## src/rtl/mem_stage.sv

```systemverilog
// MEM pipeline stage: issues a handshaked data-memory access, stalls the front end
// until it completes, and drives the MEM/WB register. `MEM_TIMEOUT_EN adds an access timeout.
module mem_stage (
    input  logic        clk_i,
    input  logic        rst_i,
    input  logic        RegWrite_i,
    input  logic        MemWrite_i,
    input  logic        MemRead_i,
    input  logic        Mem2Reg_i,
    input  logic [31:0] ALU_data_i,
    input  logic [31:0] writeData_i,
    input  logic [4:0]  RDaddr_i,
    output logic        mem_req_o,
    output logic        mem_we_o,
    output logic [31:0] mem_addr_o,
    output logic [31:0] mem_wdata_o,
    input  logic        mem_ack_i,
    input  logic [31:0] mem_rdata_i,
    output logic        stall_o,
    output logic        RegWrite_o,
    output logic        Mem2Reg_o,
    output logic [31:0] ALU_data_o,
    output logic [31:0] readData_o,
    output logic [4:0]  RDaddr_o,
    output logic        err_o
);

    localparam logic [1:0] IDLE = 2'd0;
    localparam logic [1:0] REQ  = 2'd1;
    localparam logic [1:0] DONE = 2'd2;

    logic [1:0]  state_q, state_d;
    logic [31:0] rdata_q, rdata_d;
    logic        regwrite_q, mem2reg_q;
    logic [31:0] alu_q, readdata_q;
    logic [4:0]  rd_q;
    logic        access;
    logic        err_q;

`ifdef MEM_TIMEOUT_EN
    logic [3:0] cnt_q, cnt_d;
    logic       err_d;
`endif

    assign access  = MemRead_i | MemWrite_i;
    assign stall_o = rst_i & (((state_q == IDLE) & access) | (state_q == REQ));

    assign mem_req_o   = (state_q == REQ);
    assign mem_we_o    = mem_req_o & MemWrite_i;
    assign mem_addr_o  = mem_req_o ? ALU_data_i : '0;
    assign mem_wdata_o = mem_req_o ? writeData_i : '0;

    always_comb begin
        state_d = state_q;
        rdata_d = rdata_q;
`ifdef MEM_TIMEOUT_EN
        cnt_d   = cnt_q;
        err_d   = 1'b0;
`endif
        case (state_q)
            IDLE: begin
                if (access) begin
                    state_d = REQ;
                    rdata_d = '0;
`ifdef MEM_TIMEOUT_EN
                    cnt_d   = '0;
`endif
                end
            end
            REQ: begin
                // An ack always beats the timeout, even on the cycle the count would expire.
                if (mem_ack_i) begin
                    state_d = DONE;
                    if (MemRead_i && !MemWrite_i)
                        rdata_d = mem_rdata_i;
                end
`ifdef MEM_TIMEOUT_EN
                else begin
                    cnt_d = cnt_q + 4'd1;
                    if (cnt_d == 4'd15) begin
                        state_d = DONE;
                        err_d   = 1'b1;
                    end
                end
`endif
            end
            DONE:    state_d = IDLE;
            default: state_d = IDLE;
        endcase
    end

    always_ff @(posedge clk_i) begin
        if (!rst_i) begin
            state_q    <= IDLE;
            rdata_q    <= '0;
            regwrite_q <= 1'b0;
            mem2reg_q  <= 1'b0;
            alu_q      <= '0;
            readdata_q <= '0;
            rd_q       <= '0;
        end else begin
            state_q <= state_d;
            rdata_q <= rdata_d;
            if (stall_o) begin
                regwrite_q <= 1'b0;
                mem2reg_q  <= 1'b0;
                alu_q      <= '0;
                readdata_q <= '0;
                rd_q       <= '0;
            end else begin
                // err_q is only ever high during DONE, marking a timed-out access.
                regwrite_q <= RegWrite_i & ~err_q;
                mem2reg_q  <= Mem2Reg_i;
                alu_q      <= ALU_data_i;
                readdata_q <= (state_q == DONE) ? rdata_q : '0;
                rd_q       <= RDaddr_i;
            end
        end
    end

`ifdef MEM_TIMEOUT_EN
    always_ff @(posedge clk_i) begin
        if (!rst_i) begin
            cnt_q <= '0;
            err_q <= 1'b0;
        end else begin
            cnt_q <= cnt_d;
            err_q <= err_d;
        end
    end
`else
    assign err_q = 1'b0;
`endif

    assign err_o      = err_q;
    assign RegWrite_o = regwrite_q;
    assign Mem2Reg_o  = mem2reg_q;
    assign ALU_data_o = alu_q;
    assign readData_o = readdata_q;
    assign RDaddr_o   = rd_q;

endmodule
```

## config.mk

```make
export PLATFORM = asap7
export DESIGN_NAME = mem_stage
export DESIGN_NICKNAME = d
export VERILOG_FILES = /design/src/rtl/mem_stage.sv
export SDC_FILE = /design/constraint.sdc
export NUM_CORES = 1
export LEC_CHECK = 0
export BUFFER_PORTS_ARGS = -buffer_cell BUFx4_ASAP7_75t_R
export CAP_MARGIN = 20
export CORE_UTILIZATION = 35
export CORNER = TC
export CTS_BUF_LIST = BUFx16f_ASAP7_75t_R
export DETAILED_ROUTE_END_ITERATION = 8
export PLACE_DENSITY = 0.7
export SETUP_SLACK_MARGIN = 10.0
export SYNTH_ARGS = -nofsm -noshare
export SYNTH_HDL_FRONTEND = slang
export SYNTH_SLANG_ARGS = --single-unit
```

## constraint.sdc

```tcl
# times in ps, capacitances in fF
create_clock -name clk_i -period 235 [get_ports clk_i]
set_clock_uncertainty 5 [all_clocks]
set_input_delay 58.75 -clock clk_i [delete_from_list [all_inputs] [get_ports clk_i]]
set_output_delay 58.75 -clock clk_i [all_outputs]
set_load 10 [all_outputs]
```

## asap7_excerpts/config.mk

```make
# Some lines of asap7/config.mk
# A value set with ?= is a default, which the design's own settings replace.
export DONT_USE_CELLS          = *x1p*_ASAP7* *xp*_ASAP7*
export DONT_USE_CELLS          += SDF* ICG*
export PLACE_DENSITY ?= 0.60
export MIN_ROUTING_LAYER       ?= M2
export MIN_CLK_ROUTING_LAYER   ?= M4
export MAX_ROUTING_LAYER       ?= M7
```

## asap7_excerpts/tech.lef

```lef
# Some lines of asap7/lef/asap7_tech_1x_201209.lef
LAYER M2
  TYPE ROUTING ;
  DIRECTION HORIZONTAL ;
  WIDTH 0.018 ;
  PITCH 0.045 0.036 ;
END M2
LAYER M3
  TYPE ROUTING ;
  DIRECTION VERTICAL ;
  PITCH 0.036 ;
  WIDTH 0.018 ;
END M3
LAYER M4
  TYPE ROUTING ;
  DIRECTION HORIZONTAL ;
  PITCH 0.048 ;
  WIDTH 0.024 ;
END M4
LAYER M5
  TYPE ROUTING ;
  DIRECTION VERTICAL ;
  PITCH 0.048 ;
  WIDTH 0.024 ;
END M5
LAYER M6
  TYPE ROUTING ;
  DIRECTION HORIZONTAL ;
  PITCH 0.064 ;
  WIDTH 0.032 ;
END M6
LAYER M7
  TYPE ROUTING ;
  DIRECTION VERTICAL ;
  PITCH 0.064 ;
  WIDTH 0.032 ;
  TYPE ROUTING ;
  DIRECTION VERTICAL ;
END M7
# Some lines of asap7/lef/asap7sc7p5t_28_R_1x_220121a.lef
SITE asap7sc7p5t
  CLASS CORE ;
  SIZE 0.054 BY 0.270 ;
END asap7sc7p5t
```

## asap7_excerpts/setRC.tcl

```tcl
# Some lines of asap7/setRC.tcl
# Resistance in kohm and capacitance in fF, per um of wire. Final timing uses extracted values instead.
set_layer_rc -layer M2 -resistance 4.62311E-02 -capacitance 1.84542E-01
set_layer_rc -layer M3 -resistance 3.63251E-02 -capacitance 1.53955E-01
set_layer_rc -layer M4 -resistance 2.03083E-02 -capacitance 1.89434E-01
set_layer_rc -layer M5 -resistance 1.93005E-02 -capacitance 1.71593E-01
set_layer_rc -layer M6 -resistance 1.18619E-02 -capacitance 1.76146E-01
set_layer_rc -layer M7 -resistance 1.25311E-02 -capacitance 1.47030E-01
set_wire_rc -signal -resistance 3.23151E-02 -capacitance 1.73323E-01
set_wire_rc -clock -resistance 5.13971E-02 -capacitance 1.44549E-01
```

## asap7_excerpts/cells.lib

```liberty
/* Excerpt of the cell library that the flow read, with its values unchanged. Cells: for some kinds
   of gate, the type with the most instances after synthesis (run 1). It also covers part of the
   worst setup path after layout (run 1). Some of that path's arcs have their delay table, with only
   the index points near the path's slews and loads. Units and nominal conditions, the same in each
   file, are given once. Other cells, attributes and tables are omitted. */
/* asap7/lib/NLDM/asap7sc7p5t_INVBUF_RVT_TT_nldm_220122.lib.gz */
library (asap7sc7p5t_INVBUF_RVT_TT_nldm_211120) {
  delay_model : table_lookup;
  capacitive_load_unit (1,ff);
  leakage_power_unit : "1pW";
  time_unit : "1ps";
  voltage_unit : "1V";
  nom_temperature : 25;
  nom_voltage : 0.7;
  operating_conditions (PVT_0P7V_25C) {
    process : 1;
    temperature : 25;
    voltage : 0.7;
  }
  lu_table_template (delay_template_7x7_x1) {
    variable_1 : input_net_transition;
    variable_2 : total_output_net_capacitance;
  }
  cell (BUFx12f_ASAP7_75t_R) {
    area : 0.26244;
    pin (Y) {
      direction : output;
      function : "A";
      timing () {
        related_pin : "A";
        timing_sense : positive_unate;
        timing_type : combinational;
        cell_fall (delay_template_7x7_x1) {
          index_1 ("5, 10, 20");
          index_2 ("5.76, 11.52, 23.04, 46.08");
          values ( \
            "16.2531, 18.6136, 22.5512, 29.5339", \
            "18.1214, 20.4883, 24.4453, 31.4325", \
            "21.6225, 23.9807, 27.9103, 34.9016" \
          );
        }
      }
    }
    pin (A) {
      direction : input;
      capacitance : 2.34288;
    }
  }
  cell (BUFx6f_ASAP7_75t_R) {
    area : 0.1458;
    pin (Y) {
      direction : output;
      function : "A";
      timing () {
        related_pin : "A";
        timing_sense : positive_unate;
        timing_type : combinational;
        cell_fall (delay_template_7x7_x1) {
          index_1 ("40, 80");
          index_2 ("5.76, 11.52, 23.04");
          values ( \
            "29.6023, 33.501, 40.2615", \
            "38.1133, 42.1747, 49.1103" \
          );
        }
      }
    }
    pin (A) {
      direction : input;
      capacitance : 1.20287;
    }
  }
  cell (INVx1_ASAP7_75t_R) {
    area : 0.04374;
    leakage_power () {
      value : 51.1588;
    }
    pin (Y) {
      direction : output;
      function : "!A";
    }
    pin (A) {
      direction : input;
      capacitance : 0.619928;
    }
  }
}
/* asap7/lib/NLDM/asap7sc7p5t_OA_RVT_TT_nldm_211120.lib.gz */
library (asap7sc7p5t_OA_RVT_TT_nldm_211120) {
  cell (OA21x2_ASAP7_75t_R) {
    area : 0.10206;
    leakage_power () {
      value : 177.822;
    }
    pin (Y) {
      direction : output;
      function : "(A1 * B) + (A2 * B)";
    }
    pin (A1) {
      direction : input;
      capacitance : 0.554684;
    }
    pin (A2) {
      direction : input;
      capacitance : 0.584891;
    }
    pin (B) {
      direction : input;
      capacitance : 0.572654;
    }
  }
}
/* asap7/lib/NLDM/asap7sc7p5t_SEQ_RVT_TT_nldm_220123.lib */
library (asap7sc7p5t_SEQ_RVT_TT_nldm_220123) {
  lu_table_template (delay_template_7x7) {
    variable_1 : input_net_transition;
    variable_2 : total_output_net_capacitance;
  }
  cell (DFFHQNx1_ASAP7_75t_R) {
    area : 0.2916;
    leakage_power () {
      value : 229.737;
    }
    pin (QN) {
      direction : output;
      function : "IQN";
    }
    pin (CLK) {
      direction : input;
      capacitance : 0.474736;
    }
    pin (D) {
      direction : input;
      capacitance : 0.558822;
    }
    ff (IQN,IQNN) {
      clocked_on : "CLK";
      next_state : "!D";
    }
  }
  cell (DFFHQNx2_ASAP7_75t_R) {
    area : 0.30618;
    pin (QN) {
      direction : output;
      function : "IQN";
      timing () {
        related_pin : "CLK";
        timing_sense : non_unate;
        timing_type : rising_edge;
        cell_fall (delay_template_7x7) {
          index_1 ("10, 20");
          index_2 ("5.76, 11.52, 23.04");
          values ( \
            "74.138, 87.8668, 109.908", \
            "77.445, 91.1746, 113.219" \
          );
        }
      }
    }
    pin (CLK) {
      direction : input;
      capacitance : 0.474859;
    }
    pin (D) {
      direction : input;
      capacitance : 0.559029;
    }
    ff (IQN,IQNN) {
      clocked_on : "CLK";
      next_state : "!D";
    }
  }
}
/* asap7/lib/NLDM/asap7sc7p5t_SIMPLE_RVT_TT_nldm_211120.lib.gz */
library (asap7sc7p5t_SIMPLE_RVT_TT_nldm_211120) {
  lu_table_template (delay_template_7x7_x1) {
    variable_1 : input_net_transition;
    variable_2 : total_output_net_capacitance;
  }
  cell (AND3x1_ASAP7_75t_R) {
    area : 0.08748;
    leakage_power () {
      value : 100.76;
    }
    pin (Y) {
      direction : output;
      function : "(A * B * C)";
    }
    pin (A) {
      direction : input;
      capacitance : 0.589755;
    }
    pin (B) {
      direction : input;
      capacitance : 0.553015;
    }
    pin (C) {
      direction : input;
      capacitance : 0.55229;
    }
  }
  cell (AND3x4_ASAP7_75t_R) {
    area : 0.20412;
    pin (Y) {
      direction : output;
      function : "(A * B * C)";
      timing () {
        related_pin : "A";
        timing_sense : positive_unate;
        timing_type : combinational;
        cell_fall (delay_template_7x7_x1) {
          index_1 ("10, 20");
          index_2 ("2.88, 5.76");
          values ( \
            "25.1354, 28.5694", \
            "28.7844, 32.2055" \
          );
        }
      }
    }
    pin (A) {
      direction : input;
      capacitance : 0.994911;
    }
    pin (B) {
      direction : input;
      capacitance : 0.952843;
    }
    pin (C) {
      direction : input;
      capacitance : 0.984791;
    }
  }
}
```

Cells and area after synthesis (run 1), for the excerpt's cell types
- instances and area (cell type ; number ; area (um^2)):
    DFFHQNx1 ; 105 ; 30.618
    INVx1 ; 73 ; 3.193
    AND3x1 ; 67 ; 5.861
    OA21x2 ; 34 ; 3.470
    BUFx6f ; 5 ; 0.729
    BUFx12f ; 4 ; 1.050
    types not in the excerpt (12) ; 178 ; 16.680
    total ; 466 ; 61.600

Worst setup path after layout (run 1), arc by arc
Extracted parasitics: loads include the wires, and delays are computed at the effective capacitance, not at the whole load.
- path type: register to output
- clock arrival at the launching flip-flop: 47.6 ps
- arc by arc (cell type ; timing arc ; transitions ; input wire delay (ps) ; slew at the input (ps) ; load (fF) ; cell delay (ps) ; output arrival (ps)):
    DFFHQNx2 ; CLK->QN ; rise->fall ; 0.0 ; 11.8 ; 6.37 ; 75.8 ; 123.4
    BUFx6f ; A->Y ; fall->fall ; 0.8 ; 43.8 ; 6.02 ; 30.3 ; 154.5
    BUFx12f ; A->Y ; fall->fall ; 0.9 ; 13.4 ; 13.61 ; 21.7 ; 177.1
    AND3x4 ; A->Y ; fall->fall ; 2.2 ; 15.9 ; 3.30 ; 27.5 ; 206.8
    BUFx12f ; A->Y ; fall->fall ; 0.9 ; 13.5 ; 11.14 ; 20.0 ; 227.7
- arrival time: 231.0 ps
- required time: 171.2 ps
- slack: -59.7 ps

==> impl_results.md, run 1 <==
* Outcome: finished with violations
* Failing checks: negative setup slack
* Max_slew headroom at roughly 73%
* M4 WL post-DR at 374 um
* Worst Path Max Fanout at 12
* Final max-slew violation count at 0
* Vias in the first global route at 5022
* Via density at 6.27
* Max frequency at 3390 MHz
* Pwr/cell area at 13600 mW/mm^2
* Setup TNS at -5198 ps
* Die area at roughly 230 sq um
* Num ports at 247
* M2 wire length at 602 um
* Setup Crit Path Kind: flip-flop to primary output
* Library cells used by synthesis at 18
* Asr flop ratio synth at 0%
* Largest net degree at the start of global routing at 34
* Final period utilization at 125%
* DR pass1 iterations at 4
* Placer Congestion at 0.637
* RSZ-0062 raised after global routing: yes
* Seq cells post-synth at 105
* Max IR drop VDD at 5.65 mV
* Row count at 48
* Cts bufs inserted at 9
* Crit. End Element: primary output
* Register area share after synthesis at 49.7%
* Synth area leader: DFFHQNx1
* DRC at 0
* Synth area leaders: DFFHQNx1, AND3x1, AOI21x1
* Post-CTS Hold Buffers at 0
* Mapped cell area at 61.6 sq um
* Top-count cell post-synth: DFFHQNx1
* Routed len/inst at 2.43 um
* Worst-path cell chain: BUFx6f, BUFx12f, AND3x4, BUFx12f
* Top Family by Delay on Critical Path: flip-flops
* Top FF cell, synth: DFFHQNx1
* DR WL M3 at 925 um
* Top post-synthesis cells by count: DFFHQNx1, INVx1, AND3x1, AND2x2, OA21x2
* HP Class: input pin to flip-flop
* Final setup margin at -59.7 ps
* Skew-Pair Late Insertion Delay at 48 ps
* Htree depth at 3
* CTS tree: done
* Total wire length at 2030 um
* Setup Viol. Count Final at 150
* Post-Synthesis Cells at about 470
* Starting Density at 35.9%
* Gr usage total at 9.49%
* Synth Net Count at 574
* Top-area cell type share of the netlist area at 49.7%
* Remaining global-route overflow at 0
* Fill cells at around 650
* Core region area at 171 sq um
* Bufs and invs on worst path at 3
* Seq. cell area at 30.6 sq um
* CP arrival at 231 ps
* Reg clk slew, reported paths at 12 ps
* Crit path time final at between 200 and 300 ps
* N_diodes at 0
* LEAKAGE at 138 nW
* Global-route wire length before repair at 2720 um
* Die Ht at between 15 and 20 um
* Worst-margin pin slew at about 85 ps
* CP max stage cell: DFFHQNx2
* TritonCTS Sinks at about 110
* Maxcap violations at 0
* Multi-input logic area at 29.9 sq um
* Cell mode on critical path: BUFx12f
* Final hold vios at 0
* Kind of start point of the critical path: flip-flop
* Share of layout cells above drive strength 1 at between 60% and 70%
* Die Wd at 15.3 um
* Post-route ant nets at 0
* Core Util, Final at 64.4%
* Final-stage net count at approximately 840
* Synth Warn # at 1
* CTS root buffer: BUFx16f
* Largest stage delay, worst path at between 70 and 80 ps
* Syn avg cell area at 0.132 sq um
* Port Buffer Count at around 250
* 1st-iter DRT viols at 98
* Worst EP required at 171 ps
* Clk buf depth at 2
* Hpwl dp at 1250 um
* Area grow syn2layout at 79.3%
* Via count at 5220
[final timing paths]
check	depth (start not counted)	start	slack, ps	to
worst max-delay path	4	state_q[1]	-60	mem_wdata_o[23]
worst min-delay path	2	mem_ack_i	30	state_q[1]
worst max register to register	7	state_q[0]	-32	ALU_data_o[10]
worst min register to register	1	rdata_q[31]	48	readData_o[31]
[sequential cells by signal, indices dropped and copies added, names as in the netlist]
register	cells
Mem2Reg_o	1
RegWrite_o	1
ALU_data_o	32
readData_o	32
rdata_q	32
RDaddr_o	5
state_q	2
[report_power, final]
group	internal (mW)	leakage (nW)	switching [mW]
logic	0.227	110	0.233
clock network	0.273	5.05	0.204
registers	0.556	23.2	0.0102
[kinds of logic (layout without fill, tap and decap cells)]
group / after synthesis / in the layout / synth area share [%]
and+or+nand+nor: 173 / 173 / 25.3
buffers and inverters: 119 / 390 / 12.8
DFF: 105 / 105 / 49.7
AOI/OAI and AO/OA: 68 / 68 / 12.1
other: 1 / 1 / 0.0710
[cell type report]
cell class,instances,share of cell area (%)
clock buffers,9,2.61
clock inverters,6,0.581
inverters,74,2.96
multi-input cells,241,27.0
flip-flops and latches,105,27.7
well taps,96,2.53
tie cells,1,0.0396
repair buffers,300,36.4
repair inverters,1,0.0792
[through the flow]
stage	cell area (sq um)	hold slack (ps)	worst slack, ps	power, mW	instances
after floorplan	63.6	49.4	-9.90	0.814	466
after global placement	89.2	50.7	-11.8	0.921	783
after detailed placement	89.2	51.3	-13.2	0.922	783
after CTS	102	28.1	-60.8	1.46	821
after global routing	110	26.8	-67.3	1.53	833
final	110	29.8	-59.7	1.50	833
[layout by cell type, fill, tap and decap left out, types with 4 or more instances in the layout]
master / n
BUFx4: 178
DFFHQNx1: 104
INVx1: 75
BUFx6f: 58
BUFx12f: 44
AND3x4: 35
OA21x2: 34
AOI21x1: 33
AND4x1: 32
AND2x4: 32
AND3x2: 27
NOR2x1: 24
BUFx3: 13
BUFx16f: 9
AND2x2: 8
NOR2x2: 8
AND3x1: 5
BUFx4f: 4
[per-layer routing]
metal	GRT usage, %	vias to the layer above	part of all wire [%]
M6	0	0	0
M3	17.8	452	46
M1	-	2014	-
M2	16.7	2634	30
M4	8.69	118	18
M5	3.93	2	6.1
M7	0	-	0
[timing repair]
action                     in CTS  in global routing
resized for setup             157                155
cloned                         17                  7
setup buffers                   7                  7
pin swaps                      38                 30
setup endpoints to repair     138                170
Power figures use the tool's default switching activity.
==> run 2: changes to the inputs <==
--- a/config.mk
+++ b/config.mk
@@ -7,12 +7,14 @@
 export LEC_CHECK = 0
 export BUFFER_PORTS_ARGS = -buffer_cell BUFx4_ASAP7_75t_R
 export CAP_MARGIN = 20
+export CORE_ASPECT_RATIO = 2
 export CORE_UTILIZATION = 35
 export CORNER = TC
 export CTS_BUF_LIST = BUFx16f_ASAP7_75t_R
 export DETAILED_ROUTE_END_ITERATION = 8
 export PLACE_DENSITY = 0.7
 export SETUP_SLACK_MARGIN = 10.0
+export SKIP_CTS_REPAIR_TIMING = 1
 export SYNTH_ARGS = -nofsm -noshare
 export SYNTH_HDL_FRONTEND = slang
 export SYNTH_SLANG_ARGS = --single-unit
==> impl_results.md, run 2 (same netlist as run 1, synthesis figures left out) <==
* Outcome: finished with violations
* Failing checks: negative setup slack
* Placed cells at 833 (+6.4%)
* Max IR drop VDD at 5.86 mV (+3.8%)
* Final-stage net count at 839 (-0.24%)
* CTS tree: done
* Routed len/inst at 1.96 um (-20%)
* LEAKAGE at 122 nW (-11%)
* Remaining global-route overflow at 0 (unchanged)
* Global-route wire length before repair at 2440 um (-10%)
* Starting Density at 35.4% (-0.53 points)
* Area grow syn2layout at 70.1%
* DR pass1 iterations at 2 (-2)
* Crit. End Element: primary output
* Final setup margin at -65.5 ps (-5.71 ps)
* Largest net degree at the start of global routing at 34 (unchanged)
* Reg clk slew, reported paths at 14 ps (+2 ps)
* Setup Crit Path Kind: flip-flop to primary output
* Row count at 69 (+44%)
* RSZ-0062 raised after global routing: yes
* Most common cell after layout, fill and taps aside: BUFx4
* Pwr/cell area at 15000 mW/mm^2 (+10%)
* Crit path time final at 300 ps (+5.71 ps)
* Cts bufs inserted at 9 (unchanged)
* Kind of start point of the critical path: flip-flop
* Final period utilization at 128% (+2.4 points)
* TritonCTS Sinks at 105 (unchanged)
* Post-Layout Cell Count at 874 (+4.9%)
* Worst-margin pin slew at 87.7 ps (+2.82 ps)
* Hpwl dp at 1320 um (+5.9%)
* Setup Viol. Count Final at 168 (+12%)
* Final hold vios at 0 (unchanged)
* Commonest non-fill, non-tap cells in the layout: BUFx4, DFFHQNx1, BUFx6f
* Via density at 5.67 (-9.6%)
* Hold Slack at 28.8 ps (-0.972 ps)
* Vias in the first global route at 4990 (-0.64%)
* Design area at 105 sq um (-5.2%)
* Skew-Pair Late Insertion Delay at 50 ps (about the same)
* Maxcap violations at 0 (unchanged)
* Placed cell area at 91.3 sq um (+2.3%)
* Via count at 4953 (-5.1%)
* Port Buffer Count at 245 (unchanged)
* Die area at 236 sq um (+1.4%)
* Total wire length at 1710 um (-16%)
* N_diodes at 0 (unchanged)
* Core region area at 174 sq um (+1.5%)
* 1st-iter DRT viols at 81 (-17%)
* Share of layout cells above drive strength 1 at 61.4% (-1.1 points)
* Worst EP required at 171 ps (about the same)
* Htree depth at 3 (unchanged)
* Overall power at 1.57 mW (+4.5%)
* Max frequency at 3330 MHz (-1.9%)
* Post-route ant nets at 0 (unchanged)
* Max_slew headroom at 72.6% (-0.88 points)
* Worst Path Max Fanout at 12 (unchanged)
* CTS root buffer: BUFx16f
* CP arrival at 237 ps (+6 ps)
* Gr usage total at 8.34% (-1.2 points)
* DRC at 0 (unchanged)
* Final max-slew violation count at 0 (unchanged)
* HP Class: input pin to flip-flop
* Die Ht at 20.8 um (+36%)
* Placer Congestion at 0.659 (+3.5%)
* Clk buf depth at 2 (unchanged)
* Num ports at 247 (unchanged)
* Die Wd at 11.4 um (-25%)
[run 2: cell types whose count changed in the layout (fill, tap and decap cells not counted), sizes merged]
cell and change:
INV -5, BUF +2, CKINVDC +2
[run 2: report_power, final]
part | internal [mW] | total (mW) | switching (mW) | leakage [nW]
registers | 0.555 | 0.564 | 0.00908 | 23.2
logic | 0.200 | 0.415 | 0.215 | 92.5
clock network | 0.363 | 0.591 | 0.228 | 6.76
[run 2: metrics by stage]
step           setup TNS (ps)  worst slack (ps)  util (%)
3_3_place_gp             -850             -15.0      52.4
3_5_place_dp            -1013             -20.1      52.4
4_1_cts                 -4803             -77.3      55.3
2_1_floorplan            -401             -9.90         -
5_1_grt                 -6426             -72.4      60.2
6_report                -5445             -65.5      60.2
[run 2: layout make-up]
class / instances / area [sq um]
Inverter: 74 / 3.27
Sequential cell: 105 / 30.6
Fill cell: 835 / 69.3
Clock inverter: 4 / 1.12
Tie cell: 1 / 0.0437
Tap cell: 138 / 4.02
Multi-Input combinational cell: 241 / 25.1
Clock buffer: 12 / 3.85
Timing Repair Buffer: 299 / 36.7
[run 2: metal layers]
layer | vias up | wire length [um] | track usage [%]
M7 | - | 4 | 0.214
M2 | 2431 | 484 | 13.5
M6 | 2 | 0 | 0
M1 | 2011 | - | -
M3 | 374 | 857 | 16.7
M4 | 129 | 246 | 6.05
M5 | 6 | 116 | 4.59
[run 2: final timing paths]
check / from / to / slack [ps] / depth (start not counted)
max: state_q[0] / mem_req_o / -65 / 5
min: mem_ack_i / state_q[1] / 29 / 2
max reg2reg: state_q[0] / RDaddr_o[1] / -34 / 8
min reg2reg: rdata_q[10] / readData_o[10] / 48 / 1
[run 2: critical path, cell delays in order, from the launching register on]
cell	delay [ps]
DFFHQNx1	60
INVx3	23
BUFx3	23
BUFx3	16
AND2x6	31
BUFx6f	28
==> run 3: changes to the inputs <==
--- a/config.mk
+++ b/config.mk
@@ -12,7 +12,7 @@
 export CORNER = TC
 export CTS_BUF_LIST = BUFx16f_ASAP7_75t_R
 export DETAILED_ROUTE_END_ITERATION = 8
-export PLACE_DENSITY = 0.7
+export PLACE_DENSITY = 0.65
 export SETUP_SLACK_MARGIN = 10.0
 export SKIP_CTS_REPAIR_TIMING = 1
 export SYNTH_ARGS = -nofsm -noshare
==> impl_results.md, run 3 (same netlist as run 1, synthesis figures left out) <==
* Outcome: finished with violations
* Final setup margin at -63.5 ps (+1.96 ps)
* Kind of start point of the critical path: flip-flop
* Crit path time final at 298 ps (-1.96 ps)
* CTS tree: done
* Max frequency at 3350 MHz (+0.66%)
* Area grow syn2layout at 68.4%
* Max IR drop VDD at 6.20 mV (+5.8%)
* TritonCTS Sinks at 105 (unchanged)
* WHS Endpoint: state_q[1]
* Clk buf depth at 2 (unchanged)
* Hpwl dp at 1290 um (-2.5%)
* Setup Crit Path Kind: flip-flop to primary output
* Largest net degree at the start of global routing at 70 (+110%)
* Setup Viol. Count Final at 131 (-22%)
* Placed cells at 822 (-1.3%)
* Worst Path Max Fanout at 19 (+7)
* Overall power at 1.47 mW (-6.7%)
* Row count at 69 (unchanged)
* M4 WL post-DR at 267 um (+8.5%)
* M2 wire length at 457 um (-5.6%)
* Routed len/inst at 2.02 um (+3.2%)
* Startpoint of the worst hold path: mem_ack_i
* Max_slew headroom at 74.0% (+1.5 points)
* Maxcap violations at 0 (unchanged)
* Core region area at 174 sq um (unchanged)
* Gr usage total at 8.21% (-0.12 points)
* Hold Crit Depth at 2 (unchanged)
* Post-route ant nets at 0 (unchanged)
* Remaining global-route overflow at 0 (unchanged)
* Top Family by Delay on Critical Path: buffers and inverters
* DRC at 0 (unchanged)
* Final period utilization at 127% (-0.83 points)
* Via density at 5.70 (+0.55%)
* DR WL M3 at 884 um (+3.2%)
* Htree depth at 3 (unchanged)
* Failing checks: negative setup slack
* CP arrival at 235 ps (-2 ps)
* Final max-slew violation count at 0 (unchanged)
* Final-stage net count at 824 (-1.8%)
* CTS root buffer: BUFx16f
* Cts bufs inserted at 9 (unchanged)
* Worst EP required at 171 ps (about the same)
* RSZ-0062 raised after global routing: yes
* Flop2flop setup slack at -21 ps (+14 ps)
* Worst-path cell chain: INVx3, BUFx6f, BUFx12f, AND3x2, BUFx6f
* N_diodes at 0 (unchanged)
* Global route hottest layer: M3
* Worst Reg-to-Reg Cells at 7 (-1)
* Worst R2R Start: state_q[1]
* 1st-iter DRT viols at 110 (+36%)
* Via count at 4895 (-1.2%)
* HP Class: input pin to flip-flop
* Share of layout cells above drive strength 1 at 60.9% (-0.53 points)
* Pwr/cell area at 14100 mW/mm^2 (-5.7%)
* Hold Slack at 29.3 ps (+0.470 ps)
* Final hold vios at 0 (unchanged)
* DR pass1 iterations at 4 (+2)
* Bufs and invs on worst path at 4 (unchanged)
* Crit. End Element: primary output
* Reg clk slew, reported paths at 13 ps (about the same)
* Critical R2R Capture: rdata_q[2]
* Die area at 236 sq um (unchanged)
* GR Util M4 at 6.52% (+0.47 points)
* Die Ht at 20.8 um (unchanged)
* Num ports at 247 (unchanged)
* Post-Layout Cell Count at 859 (-1.7%)
* Global-route wire length before repair at 2400 um (-1.7%)
* Port Buffer Count at 245 (unchanged)
* Placer Congestion at 0.594 (-9.8%)
* CP max stage cell: DFFHQNx1
* Die Wd at 11.4 um (unchanged)
* Most common cell after layout, fill and taps aside: BUFx4
* Largest stage delay, worst path at 60 ps (about the same)
* M2 Use GR at 12.7% (-0.89 points)
* Worst-margin pin slew at 83.1 ps (-4.66 ps)
* Total wire length at 1740 um (+1.5%)
* Cell mode on critical path: BUFx6f
* LEAKAGE at 122 nW (-0.20%)
* Skew-Pair Late Insertion Delay at 49 ps (about the same)
* Starting Density at 35.4% (unchanged)
* Commonest non-fill, non-tap cells in the layout: BUFx4, DFFHQNx1, INVx1
* Vias in the first global route at 4802 (-3.8%)
* M3 track demand over resource at 16.5% (-0.18 points)
run 3: how the worst max path moves through the flow:
stage,start,to,slack (ps),cells past startpoint
floorplan,state_q[1],mem_addr_o[22],-10,4
global placement,state_q[1],mem_req_o,-17,3
detailed placement,state_q[1],mem_req_o,-18,3
CTS,state_q[0],mem_wdata_o[6],-72,4
global route,state_q[0],mem_addr_o[31],-69,5
finish,state_q[0],mem_addr_o[29],-63,5
run 3: area by class of cell:
class / instances / area (sq um)
repair buffers: 284 / 35.2
clock inverters: 7 / 1.25
inverters: 74 / 3.27
tie cells: 1 / 0.0437
clock buffers: 9 / 2.89
well taps: 138 / 4.02
fillers: 859 / 70.3
multi-input cells: 241 / 26.4
flip-flops and latches: 105 / 30.6
run 3: stage by stage:
step                TNS, ps  util, %  instance area [sq um]  worst slack, ps
CTS                   -4621     54.5                   94.9            -71.8
global placement       -951     52.1                   90.8            -16.5
detailed placement    -1064     52.1                   90.8            -18.4
floorplan              -401        -                   63.6            -9.90
finish                -4704     59.6                    104            -63.5
global route          -5410     59.6                    104            -68.8
run 3: routing by layer:
metal  part of all wire, %  vias to the layer above
M7                       0                        -
M6                       0                        0
M5                     7.3                        2
M4                      15                      134
M3                      51                      373
M2                      26                     2405
M1                       -                     1981
run 3: power by group:
part | switching, mW | internal (mW) | total, mW
logic | 0.214 | 0.191 | 0.405
clock network | 0.218 | 0.279 | 0.497
registers | 0.00915 | 0.555 | 0.564
